==> config.mk <==
export PLATFORM = ihp-sg13g2
export DESIGN_NAME = row_lif_accumulator
export DESIGN_NICKNAME = d
export VERILOG_FILES = /design/src/rtl/row_lif_accumulator.sv
export SDC_FILE = /design/constraint.sdc
export NUM_CORES = 1
export LEC_CHECK = 0
export BUFFER_PORTS_ARGS = -buffer_cell sg13g2_buf_2
export CAP_MARGIN = 20
export CELL_PAD_IN_SITES_DETAIL_PLACEMENT = 1
export CELL_PAD_IN_SITES_GLOBAL_PLACEMENT = 2
export CORE_ASPECT_RATIO = 0.75
export CORE_MARGIN = 22
export CORE_UTILIZATION = 31
export CTS_BUF_LIST = sg13g2_buf_8 sg13g2_buf_16
export DETAILED_ROUTE_END_ITERATION = 12
export GPL_TIMING_DRIVEN = 0
export PLACE_DENSITY = 0.86
export SYNTH_ARGS = -nofsm -noshare
export SYNTH_HDL_FRONTEND = slang
export SYNTH_SLANG_ARGS = --single-unit
==> constraint.sdc <==
create_clock -name clk -period 1.54 [get_ports clk]
set_clock_uncertainty 0.05 [all_clocks]
set_input_delay 0.154 -clock clk [delete_from_list [all_inputs] [get_ports clk]]
set_output_delay 0.154 -clock clk [all_outputs]
set_load 0.02 [all_outputs]
==> src/rtl/row_lif_accumulator.sv <==
// row_lif_accumulator: per-column partial-sum accumulation with LIF thresholding and packet emission
module row_lif_accumulator #(
   parameter int NUM_COL   = 3,
   parameter int NUM_ACC   = 3,
   parameter int DATA_W    = 8,
   parameter int IN_W      = 39,
   parameter int COL_LSB   = 24,
   parameter int COL_W     = 2,
   parameter int ROW_W     = 2,
   parameter int ROW       = 1,
   parameter int THRESHOLD = 64,
   parameter int RST_MODE  = 0,
   localparam int OUT_W    = 2 + 8 + ROW_W + NUM_COL + NUM_COL * DATA_W
) (
   input  logic             clk,
   input  logic             rst_n,
   input  logic             in_valid,
   output logic             in_ready,
   input  logic [IN_W-1:0]  in_data,
   output logic             out_valid,
   input  logic             out_ready,
   output logic [OUT_W-1:0] out_data,
   output logic             err
);
   localparam int CNT_W = $clog2(NUM_ACC + 1);
   localparam logic [1:0] ACCUM = 2'd0, FIRE = 2'd1, SEND = 2'd2;
   logic [1:0] state;
   logic [DATA_W-1:0] pot [NUM_COL];
   logic [CNT_W-1:0] cnt [NUM_COL];
   logic [DATA_W-1:0] fired [NUM_COL];
   logic [DATA_W-1:0] sat_sum [NUM_COL];
   logic [DATA_W:0] sum;
   logic [NUM_COL-1:0] full, take, spikes;
   logic [NUM_COL*DATA_W-1:0] pots;
   logic [COL_W-1:0] col;
   logic [DATA_W-1:0] partial;
   logic accept, drop, unused_bits;
   assign unused_bits = ^in_data;
   assign col = in_data[COL_LSB+:COL_W];
   assign partial = in_data[DATA_W-1:0];
   // Counts are only seen full one cycle after the final accept, so in_ready drops for that cycle
   assign in_ready = rst_n && state == ACCUM && !(&full);
   assign accept = in_valid && in_ready;
   assign drop = accept && take == '0;
   always_comb begin
      sum = '0;
      for (int c = 0; c < NUM_COL; c++) begin
         full[c] = cnt[c] == CNT_W'(NUM_ACC);
         take[c] = int'(col) == c + 1 && !full[c];
         sum = {1'b0, pot[c]} + {1'b0, partial};
         sat_sum[c] = sum[DATA_W] ? '1 : sum[DATA_W-1:0];
         spikes[NUM_COL-1-c] = pot[c] >= DATA_W'(THRESHOLD);
         fired[c] = !spikes[NUM_COL-1-c] ? pot[c] : RST_MODE != 0 ? '0 : pot[c] - DATA_W'(THRESHOLD);
         pots[(NUM_COL-1-c)*DATA_W+:DATA_W] = fired[c];
      end
   end
   always_ff @(posedge clk) begin
      if (!rst_n) begin
         state <= ACCUM;
         out_valid <= 1'b0;
         out_data <= '0;
         err <= 1'b0;
         for (int c = 0; c < NUM_COL; c++) begin
            pot[c] <= '0;
            cnt[c] <= '0;
         end
      end else begin
         err <= drop;
         case (state)
            ACCUM: begin
               for (int c = 0; c < NUM_COL; c++)
                  if (accept && take[c]) begin
                     pot[c] <= sat_sum[c];
                     cnt[c] <= cnt[c] + CNT_W'(1);
                  end
               if (&full) state <= FIRE;
            end
            FIRE: begin
               for (int c = 0; c < NUM_COL; c++) pot[c] <= fired[c];
               out_data <= {2'b11, 8'h00, ROW_W'(ROW), spikes, pots};
               out_valid <= 1'b1;
               state <= SEND;
            end
            SEND: if (out_ready) begin
               out_valid <= 1'b0;
               for (int c = 0; c < NUM_COL; c++) cnt[c] <= '0;
               state <= ACCUM;
            end
            default: state <= ACCUM;
         endcase
      end
   end
endmodule

=== After elaboration in Yosys (flattened, before gate mapping) ===
Memories as Yosys holds them, arrays and structs flattened.
Cells that the tools add are included.

* Output and inout bits: 42
* Memories: 2
* Memory bits (writable): 30
* Input port bits: 43
* Register bits: 32

* Equal/unequal tests: 10
* Bitwise operators: 12
* $lt $le $gt $ge: 3
* Reduce and logical (&&, ||, !) cells: 20
* Add/subtract/negate cells: 9
* Muxes and demuxes: 43

{| class="wikitable"
|+ Memory list
! name !! words !! width !! rd ports !! clocked after memory_dff !! write ports !! line !! RTL
|-
| pot || 3 || 8 || 3 || 0 || 3 || 28 || <nowiki>logic [DATA_W-1:0] pot [NUM_COL];</nowiki>
|-
| cnt || 3 || 2 || 3 || 0 || 3 || 29 || <nowiki>logic [CNT_W-1:0] cnt [NUM_COL];</nowiki>
|}

{| class="wikitable"
|+ Operator list
! cell !! number
|-
| $mux 8 || 12
|-
| $add 8x8->9 || 3
|-
| $ge 8x7->1 const B || 3
|-
| $sub 8x7->8 const B || 3
|-
| $mux 1 || 21
|-
| $mux 2 || 8
|-
| $eq 2x2->1 const B || 6
|-
| $or 1x1->1 || 12
|-
| $logic_and 1x1->1 || 10
|-
| $add 2x1->2 const B || 3
|-
| $pmux 2 s3 || 1
|-
| $eq 2x1->1 const B || 2
|-
| $logic_not 1->1 || 4
|-
| $reduce_and 2->1 || 2
|-
| $logic_not 3->1 || 1
|-
| $reduce_and 3->1 || 1
|-
| $logic_not 2->1 || 1
|-
| $ne 2x1->1 const B || 1
|-
| $ne 2x2->1 const B || 1
|-
| $pmux 1 s2 || 1
|-
| $reduce_bool 2->1 || 1
|}

=== Longest topological paths before layout ===
An unclocked memory read counts as a cell.

* Depth after elaboration: 13
* Depth in mapped cells: 11

=== Worst setup path before layout ===
No wires, ideal clock.

* Path kind: register to register
* Start: memory pot[2][1], in the netlist pot[0][17]
* End: memory pot[2][1], in the netlist pot[0][17]
* Cell stages (with the launch flop): 11
* Data arrival time: 1.303 ns
* Data required time: 1.352 ns
* Setup slack: 0.048 ns
* Cells stage by stage: dfrbpq_1 > a22oi_1 > o21ai_1 > nand3_1 > a221oi_1 > buf_2 > nand3_1 > nand4_1 > buf_8 > o21ai_1 > a221oi_1

{| class="wikitable"
|+ RTL lines
! element !! line
|-
| from (decl) || 28
|}

==> flow_summary_export.csv <==
group,metric,value,unit
yosys,synthCells,488,
floorplanning,io_pins,85,
global_routing,overflow,0,
finish,area_growth,31.35,%
yosys,ys_warn_count,1,
finish,n_antenna_cell,0,
detailed_routing,antenna_left,0,
global_routing,antenna_found_initial,0,
sta,min_period,1630,ps
floorplanning,dieArea,37090,um2
cts,cts_tree,"done",
sta,drv_fanout,1,
detailed_routing,post_drt_wl_per_cell,26.99,um
yosys,synth-seq-area-share,44.59,%
hold_path,hold_class,"in -> reg",
power,powerDensity,522.7,nW/um2
yosys,synth.distinct_cells,31,
sta,timing.final.ws_setup,-89.78,ps
detailed_routing,wl,18130,um
cts,clk_pin_slew,30,ps
yosys,ys_ff_latch,62,
placed_design,routabilityCongestion,0.4833,
placed_design,postPlaceCellArea,7856,um2
floorplanning,dieHeight,172.4,um
floorplanning,rows,33,
power,leakagePower,753.0,nW
cts,clock_path_buffers,2,
setup_path,crit_type,"reg -> reg",
sta,finalHoldViolCount,0,
cts,clock_latency,300,ps
yosys,synth_flop_cell,"dfrbpq_1",
cts,cts_htree_levels,4,
detailed_routing,drtIter0Drc,237,
setup_path,cp_max_fo,7,
floorplanning,die_w,215.2,um
floorplanning,n_tap_cell,0,
setup_path,cp-end-kind,"register",
detailed_routing,vias_per_cell,5.766,
sta,setup_tns,-408.4,ps
power,vdd_drop_max,16.77,mV
sta,relSlewSlack,89.90,%
sta,hold_ws,29.48,ps
setup_path,cp-start-kind,"register",
sta,fmax,613.6,MHz
flow_run,drv_cap,0,
detailed_routing,num_vias,3875,
status,violations,"fanout limit, setup timing",
finish,fin_area,8947,um2
placed_design,port_buffers,40,
global_routing,grt_pass1_wl,27120,um
detailed_routing,dr.pass1.iters,4,
global_routing,grt_max_degree,17,
sta,period_share,105.8,%
setup_path,crit_arrival,1720,ps
cts,cts.sinks,62,
placed_design,dpl.cell_count,622,
finish,instances_no_fill,672,
detailed_routing,remaining_drc_errors,0,
setup_path,crit_required,1630,ps
finish,final_core_util,41.97,%
floorplanning,initial_core_util,31.95,%
floorplanning,core,21320,um2
placed_design,dpl.hpwl,13850,um
sta,rsz0062_at_grt,"yes",
global_routing,grt_pass1_vias,3836,
yosys,synth.cell_area,6811,um2
cts,cts_buffers,17,
sta,worstMarginPinSlew,253.2,ps
sta,finalSetupViolCount,7,
detailed_routing,drt-metal2-wl,9774,um
finish,layout-drive-gt1-share,14.58,%
status,outcome,"finished with violations",
cts,cts-root-buf,"buf_8",
global_routing,track_usage,6.597,%
finish,nets,715,
yosys,syn_avg_cell_area,13.96,um2
sta,drv_slew,0,
detailed_routing,route.metal3.wl,7934,um
detailed_routing,wl_metal4,422,um
-- what timing repair did --
item,4_1_cts,5_1_grt
endpoints found under the setup margin,31,36
gates resized for setup,17,14
hold buffers,0,0
setup buffers,23,13
pin swaps,18,29
-- critical path: stages, from the launching register on --
cell and delay, ps:
dfrbpq_2 190, a22oi_1 90, o21ai_1 180, nand3_1 140
a221oi_1 180, buf_2 130, nand3_1 80, nand4_1 90
buf_8 100, nor2_2 70, a221oi_1 170
-- power by group --
group,internal [mW],switching (mW),total (mW)
Clock,1.56,0.623,2.18
Combinational,0.0897,0.180,0.270
Sequential,2.21,0.0130,2.23
Total,3.86,0.817,4.68
-- synthesized netlist by cell type, types with 2 or more instances --
cell / number / area [um2]
a21oi_1: 52 / 471.7
a221oi_1: 24 / 348.4
a22oi_1: 10 / 108.5
and2_1: 22 / 199.6
and3_1: 2 / 25.40
buf_1: 44 / 319.3
buf_2: 4 / 36.29
buf_8: 2 / 47.17
dfrbpq_1: 62 / 3037
inv_1: 34 / 185.1
nand2_1: 63 / 457.2
nand2b_1: 6 / 54.43
nand3_1: 18 / 163.3
nand3b_1: 2 / 25.40
nand4_1: 2 / 21.77
nor2_1: 36 / 261.3
nor2_2: 3 / 32.66
nor2b_1: 5 / 45.36
nor3_1: 20 / 181.4
o21ai_1: 50 / 453.6
or2_1: 7 / 63.50
xnor2_1: 8 / 116.1
xor2_1: 4 / 58.06
-- path summary, 6_finish.rpt --
check / start / end / slack [ps] / cells past startpoint
hold reg to reg: cnt[0][5] / cnt[0][5] / 230 / 2
setup reg to reg: pot[0][17] / pot[0][17] / -90 / 10
setup / recovery: pot[0][17] / pot[0][17] / -90 / 10
hold / removal: out_ready / state[1] / 30 / 3
-- cells by family after synthesis --
family,share of synthesized area [%]
buffers and inverters,8.844
flip-flops,44.59
AND/OR/NAND/NOR,23.04
multiplexers,0.2664
XOR/XNOR,2.557
other,0.2131
AO/OA/AOI/OAI,20.48
-- per-stage QoR --
step | power (mW) | setup slack, ps
3_3_place_gp | 2.462 | -281.0
2_1_floorplan | 2.410 | 48.04
4_1_cts | 4.697 | -71.62
5_1_grt | 4.809 | -170.8
6_report | 4.677 | -89.78
3_5_place_dp | 2.487 | -565.7
-- area by class of cell --
type | count | area (um2)
clock inverters | 2 | 10.89
fillers | 1570 | 12370
tie cells | 71 | 515.3
clock buffers | 17 | 749.3
repair buffers | 99 | 829.2
multi-input cells | 339 | 3213
flip-flops and latches | 62 | 3050
plain buffers | 48 | 393.7
inverters | 34 | 185.1
-- layer usage --
layer / share of wire [%] / track usage, %
Metal2: 54 / 16.39
Metal3: 44 / 10.65
Metal4: 2.3 / 0.02462
Metal5: 0.011 / 0
-- sequential cells by signal (all words and copies together) (netlist names) --
| signal | cells |
|---|---|
| state | 2 |
| err | 1 |
| out_valid | 1 |
| out_data | 28 |
| pot | 24 |
| cnt | 6 |
-- placed cells by master, fill, tap and decap left out, types with 5 or more instances in the layout --
cell,count
buf_2,52
o21ai_1,50
a221oi_1,24
inv_1,36
nor2_2,5
or2_1,7
and2_1,21
dfrbpq_1,55
a21oi_2,6
tielo,9
nand2b_1,6
a22oi_1,10
nand3_1,18
nor2_1,34
buf_16,16
dfrbpq_2,7
nor3_1,19
tiehi,62
xnor2_1,8
nand2_1,61
nor2b_1,5
buf_1,89
a21oi_1,46
Power figures use the tool's default switching activity.
